--- config.mk ---
export PLATFORM = ihp-sg13g2
export DESIGN_NAME = transform_sequencer
export DESIGN_NICKNAME = d
export VERILOG_FILES = /design/src/rtl/transform_sequencer.sv
export SDC_FILE = /design/constraint.sdc
export NUM_CORES = 1
export LEC_CHECK = 0
export BUFFER_PORTS_ARGS = -buffer_cell sg13g2_buf_2
export CORE_MARGIN = 18
export CORE_UTILIZATION = 40
export CTS_BUF_LIST = sg13g2_buf_2 sg13g2_buf_4 sg13g2_buf_8
export CTS_CLUSTER_DIAMETER = 150
export DETAILED_ROUTE_END_ITERATION = 8
export SLEW_MARGIN = 20
export SYNTH_ARGS = -nofsm -noshare
export SYNTH_HDL_FRONTEND = slang
export SYNTH_SLANG_ARGS = --single-unit
--- constraint.sdc ---
create_clock -name clk -period 1.8 [get_ports clk]
set_input_delay 0.18 -clock clk [delete_from_list [all_inputs] [get_ports clk]]
set_output_delay 0.18 -clock clk [all_outputs]
set_load 0.1 [all_outputs]
--- src/rtl/transform_sequencer.sv ---
// Walks one transform-table line per request: descriptor lookup, then one
// character-memory fetch per word, emitted as lhs/rhs pairs. Optional macro: SEQ_SKIP_BLANK_EN.
module transform_sequencer #(
    parameter int LOOKUP_LAT = 1,
    parameter int MEM_LAT    = 1,
    parameter int MAX_LEN    = 255
) (
    input  logic        clk,
    input  logic        rst,
    input  logic        req_valid,
    output logic        req_ready,
    input  logic [7:0]  req_line,
    output logic [7:0]  map_line,
    input  logic [15:0] map_addr,
    output logic [7:0]  mem_addr,
    input  logic [15:0] mem_dout,
    output logic        out_valid,
    input  logic        out_ready,
    output logic [7:0]  out_lhs,
    output logic [7:0]  out_rhs,
    output logic [7:0]  out_index,
    output logic        out_last,
    output logic        busy,
    output logic        done
);

    typedef enum logic [2:0] {
        S_IDLE,
        S_LOOKUP,
        S_FETCH,
        S_EMIT,
        S_DONE
    } state_t;

    localparam logic [7:0] LP_MAX_LEN    = 8'(MAX_LEN);
    localparam logic [1:0] LP_LOOKUP_END = 2'(LOOKUP_LAT);
    localparam logic [1:0] LP_FETCH_END  = 2'(MEM_LAT);
    localparam logic [7:0] LP_PARK       = 8'hFF;

    state_t     r_state;
    logic [1:0] r_cnt;
    logic [7:0] r_len;
    logic [7:0] r_start;
    logic [7:0] r_index;
    logic [7:0] r_map_line;
    logic [7:0] r_mem_addr;
    logic [7:0] r_lhs;
    logic [7:0] r_rhs;
    logic [7:0] r_out_index;
    logic       r_last;
    logic       r_done;

    logic [7:0] w_len;
    logic [7:0] w_next_index;
    logic [7:0] w_next_addr;
    logic       w_last_word;
    logic       w_skip;

    assign w_len        = (map_addr[15:8] > LP_MAX_LEN) ? LP_MAX_LEN : map_addr[15:8];
    assign w_next_index = r_index + 8'd1;
    // 8-bit add: the walk wraps from 0xFF back to 0x00 by design.
    assign w_next_addr  = r_start + w_next_index;
    assign w_last_word  = (w_next_index == r_len);

`ifdef SEQ_SKIP_BLANK_EN
    assign w_skip = (mem_dout == 16'h2020);
`else
    assign w_skip = 1'b0;
`endif

    always_ff @(posedge clk) begin
        if (rst) begin
            r_state     <= S_IDLE;
            r_cnt       <= 2'd0;
            r_len       <= 8'd0;
            r_start     <= 8'd0;
            r_index     <= 8'd0;
            r_map_line  <= 8'd0;
            r_mem_addr  <= LP_PARK;
            r_lhs       <= 8'd0;
            r_rhs       <= 8'd0;
            r_out_index <= 8'd0;
            r_last      <= 1'b0;
            r_done      <= 1'b0;
        end else begin
            r_done <= 1'b0;
            case (r_state)
                S_IDLE: begin
                    if (req_valid) begin
                        r_map_line <= req_line;
                        r_cnt      <= 2'd0;
                        r_state    <= S_LOOKUP;
                    end
                end
                S_LOOKUP: begin
                    if (r_cnt == LP_LOOKUP_END) begin
                        r_len   <= w_len;
                        r_start <= map_addr[7:0];
                        r_index <= 8'd0;
                        if (w_len == 8'd0) begin
                            r_done     <= 1'b1;
                            r_mem_addr <= LP_PARK;
                            r_state    <= S_DONE;
                        end else begin
                            r_mem_addr <= map_addr[7:0];
                            r_cnt      <= 2'd0;
                            r_state    <= S_FETCH;
                        end
                    end else begin
                        r_cnt <= r_cnt + 2'd1;
                    end
                end
                S_FETCH: begin
                    if (r_cnt == LP_FETCH_END) begin
                        if (w_skip) begin
                            // Blank word: advance without an EMIT cycle.
                            r_index <= w_next_index;
                            r_cnt   <= 2'd0;
                            if (w_last_word) begin
                                r_done     <= 1'b1;
                                r_mem_addr <= LP_PARK;
                                r_state    <= S_DONE;
                            end else begin
                                r_mem_addr <= w_next_addr;
                                r_state    <= S_FETCH;
                            end
                        end else begin
                            r_lhs       <= mem_dout[15:8];
                            r_rhs       <= mem_dout[7:0];
                            r_out_index <= r_index;
                            r_last      <= (r_index == (r_len - 8'd1));
                            r_state     <= S_EMIT;
                        end
                    end else begin
                        r_cnt <= r_cnt + 2'd1;
                    end
                end
                S_EMIT: begin
                    if (out_ready) begin
                        r_index <= w_next_index;
                        r_cnt   <= 2'd0;
                        if (w_last_word) begin
                            r_done     <= 1'b1;
                            r_mem_addr <= LP_PARK;
                            r_state    <= S_DONE;
                        end else begin
                            r_mem_addr <= w_next_addr;
                            r_state    <= S_FETCH;
                        end
                    end
                end
                S_DONE: begin
                    r_state <= S_IDLE;
                end
                default: begin
                    r_state <= S_IDLE;
                end
            endcase
        end
    end

    assign req_ready = (r_state == S_IDLE);
    assign busy      = (r_state != S_IDLE);
    assign out_valid = (r_state == S_EMIT);
    assign map_line  = r_map_line;
    assign mem_addr  = r_mem_addr;
    assign out_lhs   = r_lhs;
    assign out_rhs   = r_rhs;
    assign out_index = r_out_index;
    assign out_last  = r_last;
    assign done      = r_done;

endmodule

==> results.toml, run 1 <==
[sta]
setup_viol_count_final = 0
maxSlewHeadroom_pct = 85.15
tns_ns = 0
worst_pin_slew_ns = 0.3723
drv_fanout = 1
grt_setup_unrepaired = "false"
max_freq_ghz = 0.6021
fin_ws_ns = 0.1391
finalMaxSlewViolations = 0
finalCritPeriodShare_pct = 92.27
min_period_ns = 1.661
fin_skew_ns = 0.005871
hold_viol = 0

[global_routing]
grt_use_metal4_pct = 0
grt.busiest_layer = "Metal2"
grt_pass1_wl_um = 24880
overflow = 0
grt_pass1_vias = 3888
grt_max_degree = 17
grtUsagemetal2_pct = 19.17
grt.total_usage_pct = 7.254
antenna_found_initial = 0
grtUsagemetal3_pct = 10.86

[synthesis]
netlist_instances = 503
ys_seq_elements = 71
synth-seq-area-share_pct = 46.12
yosysWarnings = 1
syn_area_mm2 = 0.007542
synth_cell_types = 33
syn_avg_cell_area_um2 = 14.99

[die]
die-area_mm2 = 0.03004
ioPinCount = 89
fp.coreArea_mm2 = 0.01862
rows = 36
initial_utilization_pct = 40.52
die_y_um = 173.3
die_w_um = 173.3
taps = 0

[clock_network]
clock_path_buffers = 2
clk_pin_slew_worst_paths_ns = 0.04
clk_latency_ns = 0.34
cts_sinks = 71
root_buffer = "buf_4"
cts_tree = "done"
cts.htree.levels = 4
cts_buffers = 17

[worst_setup_path]
path_cells = "and4_1 > nand4_1 > xnor2_1 > and3_1 > a21oi_2 > and2_1 > a221oi_1 > a21o_1"
crit_family = "simple AND/OR/NAND/NOR gates"
crit_path_end_kind = "register"
slowest_stage = "dfrbpq_1"
worstSetupPathType = "register to register"
start_kind = "register"
cp_slowest_stage_delay_ns = 0.26
reg2reg_slack_ns = 0.14
cp_max_fo = 7
critPathArrivalTime_ns = 1.89
required_ns = 2.03
cp_num_buf_inv = 0

[drt]
drc = 0
viasPerCell = 5.530
drt-pass1-iter-count = 4
ant_nets = 0
wire_per_inst_um = 22.40
vias = 3932
wirelength_um = 15930
initialDrtViolationCount = 219

[final_layout]
diodes = 0
layout-drive-gt1-share_pct = 16.32
fin_util_pct = 51.01
fillCellCount = 1112
fin_nets = 748
syn2layout_area_growth_pct = 25.91
fin_cells = 711

[placed_design]
place_congestion = 0.5241
dp_hpwl_um = 12450
numPortBuffers = 88
post-place-ws_ns = 0.09849
dp_cells = 656

[status]
status = "finished with violations"
violations = "fanout limit"

[power_and_ir_drop]
peakVddDrop_uv = 12700
powerDensity_mw_per_mm2 = 400.0
p_leak_nw = 612.7

[hold_path]
hold_path.class = "input pin to register"

[job]
drv_cap = 0
[cell usage after synthesis]
| library cell | instances | area (µm²) |
|---|---|---|
| nand2_1 | 117 | 849.1 |
| a21oi_1 | 76 | 689.5 |
| dfrbpq_1 | 71 | 3478 |
| buf_1 | 33 | 239.5 |
| nor2_1 | 21 | 152.4 |
| o21ai_1 | 20 | 181.4 |
| inv_1 | 17 | 92.53 |
| xnor2_1 | 15 | 217.7 |
| and2_1 | 14 | 127.0 |
| nand3_1 | 14 | 127.0 |
| a221oi_1 | 12 | 174.2 |
| nor3_1 | 11 | 99.79 |
| nor2b_1 | 9 | 81.65 |
| nand4_1 | 8 | 87.09 |
| nand2b_1 | 7 | 63.50 |
| buf_2 | 5 | 45.36 |
| or2_1 | 5 | 45.36 |
| xor2_1 | 5 | 72.58 |
| a21o_1 | 4 | 50.80 |
| and4_1 | 4 | 58.06 |
| buf_4 | 4 | 58.06 |
| buf_8 | 4 | 94.35 |
| nor4_1 | 4 | 43.55 |
| a22oi_1 | 3 | 32.55 |
| and3_1 | 3 | 38.10 |
| buf_16 | 3 | 136.1 |
| nand3b_1 | 3 | 38.10 |
| or3_1 | 3 | 38.10 |
| a21oi_2 | 2 | 29.03 |
| mux2_1 | 2 | 36.29 |
| nor4_2 | 2 | 43.55 |
| or4_1 | 1 | 14.52 |
| tiehi | 1 | 7.258 |
[power by group]
| part | total (W) | switching [W] | internal (W) |
|---|---|---|---|
| sequential | 0.00220 | 0.0000258 | 0.00218 |
| clock | 0.00113 | 0.000447 | 0.000685 |
| combinational | 0.000462 | 0.000310 | 0.000152 |
[cell type report]
| cell class | instances | area (µm²) | share of cell area [%] |
|---|---|---|---|
| multi-input combinational | 365 | 3398 | 35.79 |
| clock inverter | 9 | 48.99 | 0.5159 |
| sequential | 71 | 3478 | 36.63 |
| tie | 71 | 515.3 | 5.426 |
| clock buffer | 17 | 391.9 | 4.127 |
| timing repair buffer | 161 | 1571 | 16.55 |
| inverter | 17 | 92.53 | 0.9744 |
[registers in the layout, summed over array words and instances (netlist names)]
name       cells
map_line       8
mem_addr       8
out_index      8
out_lhs        8
out_rhs        8
r_index        8
r_len          8
r_start        8
r_state        3
r_cnt          2
done           1
out_last       1
[final timing paths]
path	start	end	cells after the start
min	mem_dout[4]	out_rhs[4]	3
min reg2reg	r_cnt[1]	r_cnt[1]	1
max reg2reg	r_index[2]	mem_addr[7]	8
max	r_index[2]	mem_addr[7]	8
[layer usage]
| layer | wire, µm | vias up |
|---|---|---|
| Metal1 | - | 2083 |
| Metal2 | 8799 | 1758 |
| Metal3 | 6677 | 87 |
| Metal4 | 428 | 4 |
| Metal5 | 22 | - |
[worst register-to-register path: cells and delay by family, from the launching register on]
kind | cells | stage delay, ns
AO/OA/AOI/OAI | 3 | 0.43
XOR/XNOR | 1 | 0.12
flip-flops | 1 | 0.26
AND/OR/NAND/NOR | 4 | 0.74
[cells by family after synthesis]
logic type,count (synthesis),share of synthesized area (%)
compound gates,117,15.35
xor+xnor,20,3.849
buf+inv,66,8.829
flops,71,46.12
mux,2,0.4811
other cells,1,0.09622
simple gates,226,25.28
[layout by cell type, fill, tap and decap left out]
| cell | count |
|---|---|
| buf_4 | 2 |
| a221oi_1 | 12 |
| a22oi_1 | 3 |
| nor3_1 | 10 |
| or4_1 | 1 |
| dlygate4sd3_1 | 25 |
| and3_1 | 3 |
| xor2_1 | 5 |
| nand3b_1 | 3 |
| and4_1 | 4 |
| nand2b_1 | 7 |
| and2_1 | 14 |
| a21oi_2 | 2 |
| nor2b_1 | 9 |
| dfrbpq_1 | 71 |
| buf_2 | 93 |
| nor4_2 | 2 |
| buf_8 | 16 |
| nand2_1 | 117 |
| nand4_1 | 8 |
| nor2_1 | 21 |
| buf_1 | 42 |
| o21ai_1 | 20 |
| tiehi | 71 |
| or3_1 | 3 |
| a21o_1 | 4 |
| nor3_2 | 1 |
| xnor2_1 | 15 |
| nor4_1 | 4 |
| inv_1 | 26 |
| mux2_1 | 2 |
| a21oi_1 | 76 |
| or2_1 | 5 |
| nand3_1 | 14 |
[through the flow]
step | cell area [µm²] | total power (W) | hold slack [ns]
2_1_floorplan | 8058 | 0.002545 | 0.2628
3_3_place_gp | 8604 | 0.002642 | 0.2784
3_5_place_dp | 8604 | 0.002649 | 0.2832
4_1_cts | 9339 | 0.003816 | 0.00004993
5_1_grt | 9497 | 0.003949 | 0.0005709
6_report | 9497 | 0.003798 | 0.01685
[timing repair]
action                                  4_1_cts  5_1_grt
hold buffers                                 18        7
endpoints found under the hold margin        19        7
resized for setup                             0        2
setup buffers                                 0        4
endpoints found under the setup margin        0        3
(Power assumes the default switching activity.)
==> run 2: changes to the inputs <==
PLACE_DENSITY_LB_ADDON = 0.25   (was not set)
==> run 2 against run 1 <==
  * The flow still finishes with violations (fanout limit)
  * First-iteration DRC count is 3.7% higher
  * Setup slack worse by 0.031 ns
  * Critical path depth is 2 higher
  * Count of clock-buffer cells in the layout stayed put
  * Via count is 2.0% lower
  * Register-to-register slack worse by 0.03 ns
  * Utilization is 0.47 points lower
  * Fmax is 1.9% lower
  * Routed wire length is 1.1% lower
==> results.toml, run 2 (synthesized netlist as in run 1, its figures left out) <==
[die]
taps = 0
rows = 36
initial_utilization_pct = 40.52
die-area_mm2 = 0.03004
die_w_um = 173.3
die_y_um = 173.3
fp.coreArea_mm2 = 0.01862
ioPinCount = 89

[worst_setup_path]
critPathArrivalTime_ns = 1.90
path_cells = "buf_2 > o21ai_1 > nand4_1 > a21oi_2 > o21ai_1 > buf_1 > and4_1 > nor4_1 > a221oi_1 > o21ai_1"
r2r-start = "r_index[0]"
critPathMostFrequentCell = "o21ai_1"
cp_max_fo = 8
cp_slowest_stage_delay_ns = 0.24
crit_start = "r_index[0]"
slowest_stage = "nand4_1"
required_ns = 2.01
start_kind = "register"
worstSetupPathType = "register to register"
crit_path_end_kind = "register"

[status]
violations = "fanout limit"
status = "finished with violations"

[power_and_ir_drop]
p_int_w = 0.003006
p_switching_w = 0.0007839
peakVddDrop_uv = 4269
p_seq_share_pct = 58.2
p_sw_share_pct = 20.68
p_leak_nw = 609.5
powerDensity_mw_per_mm2 = 402.8
pwr-share-clk_pct = 29.9
p_comb_share_pct = 11.9

[global_routing]
grt_pass1_wl_um = 24970
grt.total_usage_pct = 7.160
grt.busiest_layer = "Metal2"
grt_pass1_vias = 3861
grt_max_degree = 17
antenna_found_initial = 0
grt_use_metal4_pct = 0
grtUsagemetal2_pct = 18.00
overflow = 0
grtUsagemetal3_pct = 11.42

[clock_network]
clock_path_buffers = 2
cts.htree.levels = 4
cts_sinks = 71
root_buffer = "buf_4"
cts_buffers = 17
cts_tree = "done"
clk_latency_ns = 0.34
clk_pin_slew_worst_paths_ns = 0.04

[placed_design]
place_congestion = 0.5160
dp_cells = 662
numPortBuffers = 88
dp_hpwl_um = 12420

[drt]
wire_per_inst_um = 22.15
drc = 0
vias = 3853
initialDrtViolationCount = 227
drt-pass1-iter-count = 4
wirelength_um = 15750
ant_nets = 0
viasPerCell = 5.419

[sta]
finalCritPeriodShare_pct = 94.01
max_freq_ghz = 0.5910
min_period_ns = 1.692
worst_pin_slew_ns = 0.3546
drv_fanout = 1
finalMaxSlewViolations = 0
tns_ns = 0
grt_setup_unrepaired = "false"
hold_viol = 0
maxSlewHeadroom_pct = 85.86
setup_viol_count_final = 0
fin_skew_ns = 0.01202

[final_layout]
fillCellCount = 1139
fin_nets = 748
layout-drive-gt1-share_pct = 16.74
final_common_cell = "nand2_1"
syn2layout_area_growth_pct = 24.75
diodes = 0
layout_common_cells = "nand2_1, buf_2, a21oi_1, dfrbpq_1, tiehi"
fin_cells = 711
multiInputGateArea_mm2 = 0.003406
seqCellArea_mm2 = 0.003478

[hold_path]
hold_path.class = "input pin to register"
min-delay-start = "req_line[2]"

[job]
drv_cap = 0
-- run 2: critical path, delay by kind of cell, from the launching register on --
kind	cells	cell delay [ns]
AOI/OAI and AO/OA	5	0.60
and+or+nand+nor	3	0.49
buffers and inverters	2	0.25
DFF	1	0.21
-- run 2: layout make-up --
type | count | share of cell area [%]
clock inverter | 9 | 0.5206
inverter | 17 | 0.9834
tie | 71 | 5.476
sequential | 71 | 36.96
clock buffer | 17 | 4.165
multi-input combinational | 365 | 36.19
timing repair buffer | 161 | 15.70
-- run 2: power by group through the flow --
| stage | sequential, W | combinational (W) | clock, W |
|---|---|---|---|
| final | 0.00220 | 0.000451 | 0.00113 |
| after global routing | 0.00221 | 0.000492 | 0.00124 |
| after floorplan | 0.00231 | 0.000233 | 0 |
| after global placement | 0.00222 | 0.000424 | 0 |
| after detailed placement | 0.00223 | 0.000429 | 0 |
| after CTS | 0.00220 | 0.000430 | 0.00117 |
-- run 2: per-stage QoR --
stage	hold WS (ns)	power [W]	setup slack [ns]	util (%)	instance area [µm²]
after CTS	0.003060	0.003802	0.04070	48.82	9088
final	0.02075	0.003790	0.1078	50.55	9409
after global placement	0.2810	0.002648	0.1283	46.45	8647
after detailed placement	0.2842	0.002655	0.06461	46.45	8647
after floorplan	0.2628	0.002545	0.1403	-	8058
after global routing	-0.0007564	0.003937	0.004510	50.55	9409
-- run 2: worst paths after layout --
check	to	slack, ns	depth (start not counted)
worst max register to register	mem_addr[6]	0.11	10
worst min-delay path	map_line[2]	0.02	3
worst min register to register	r_cnt[1]	0.29	1
worst max-delay path	mem_addr[6]	0.11	10
-- run 2: what timing repair did --
item | CTS | global route
setup buffers | 0 | 8
endpoints found under the hold margin | 0 | 15
resized for setup | 0 | 5
hold buffers | 0 | 15
endpoints found under the setup margin | 0 | 8
-- run 2: layer usage --
layer	vias up	part of all wire [%]	wire length, µm
Metal1	2085	-	-
Metal3	61	44	6968
Metal4	0	2.3	366
Metal5	-	0	0
Metal2	1707	53	8412
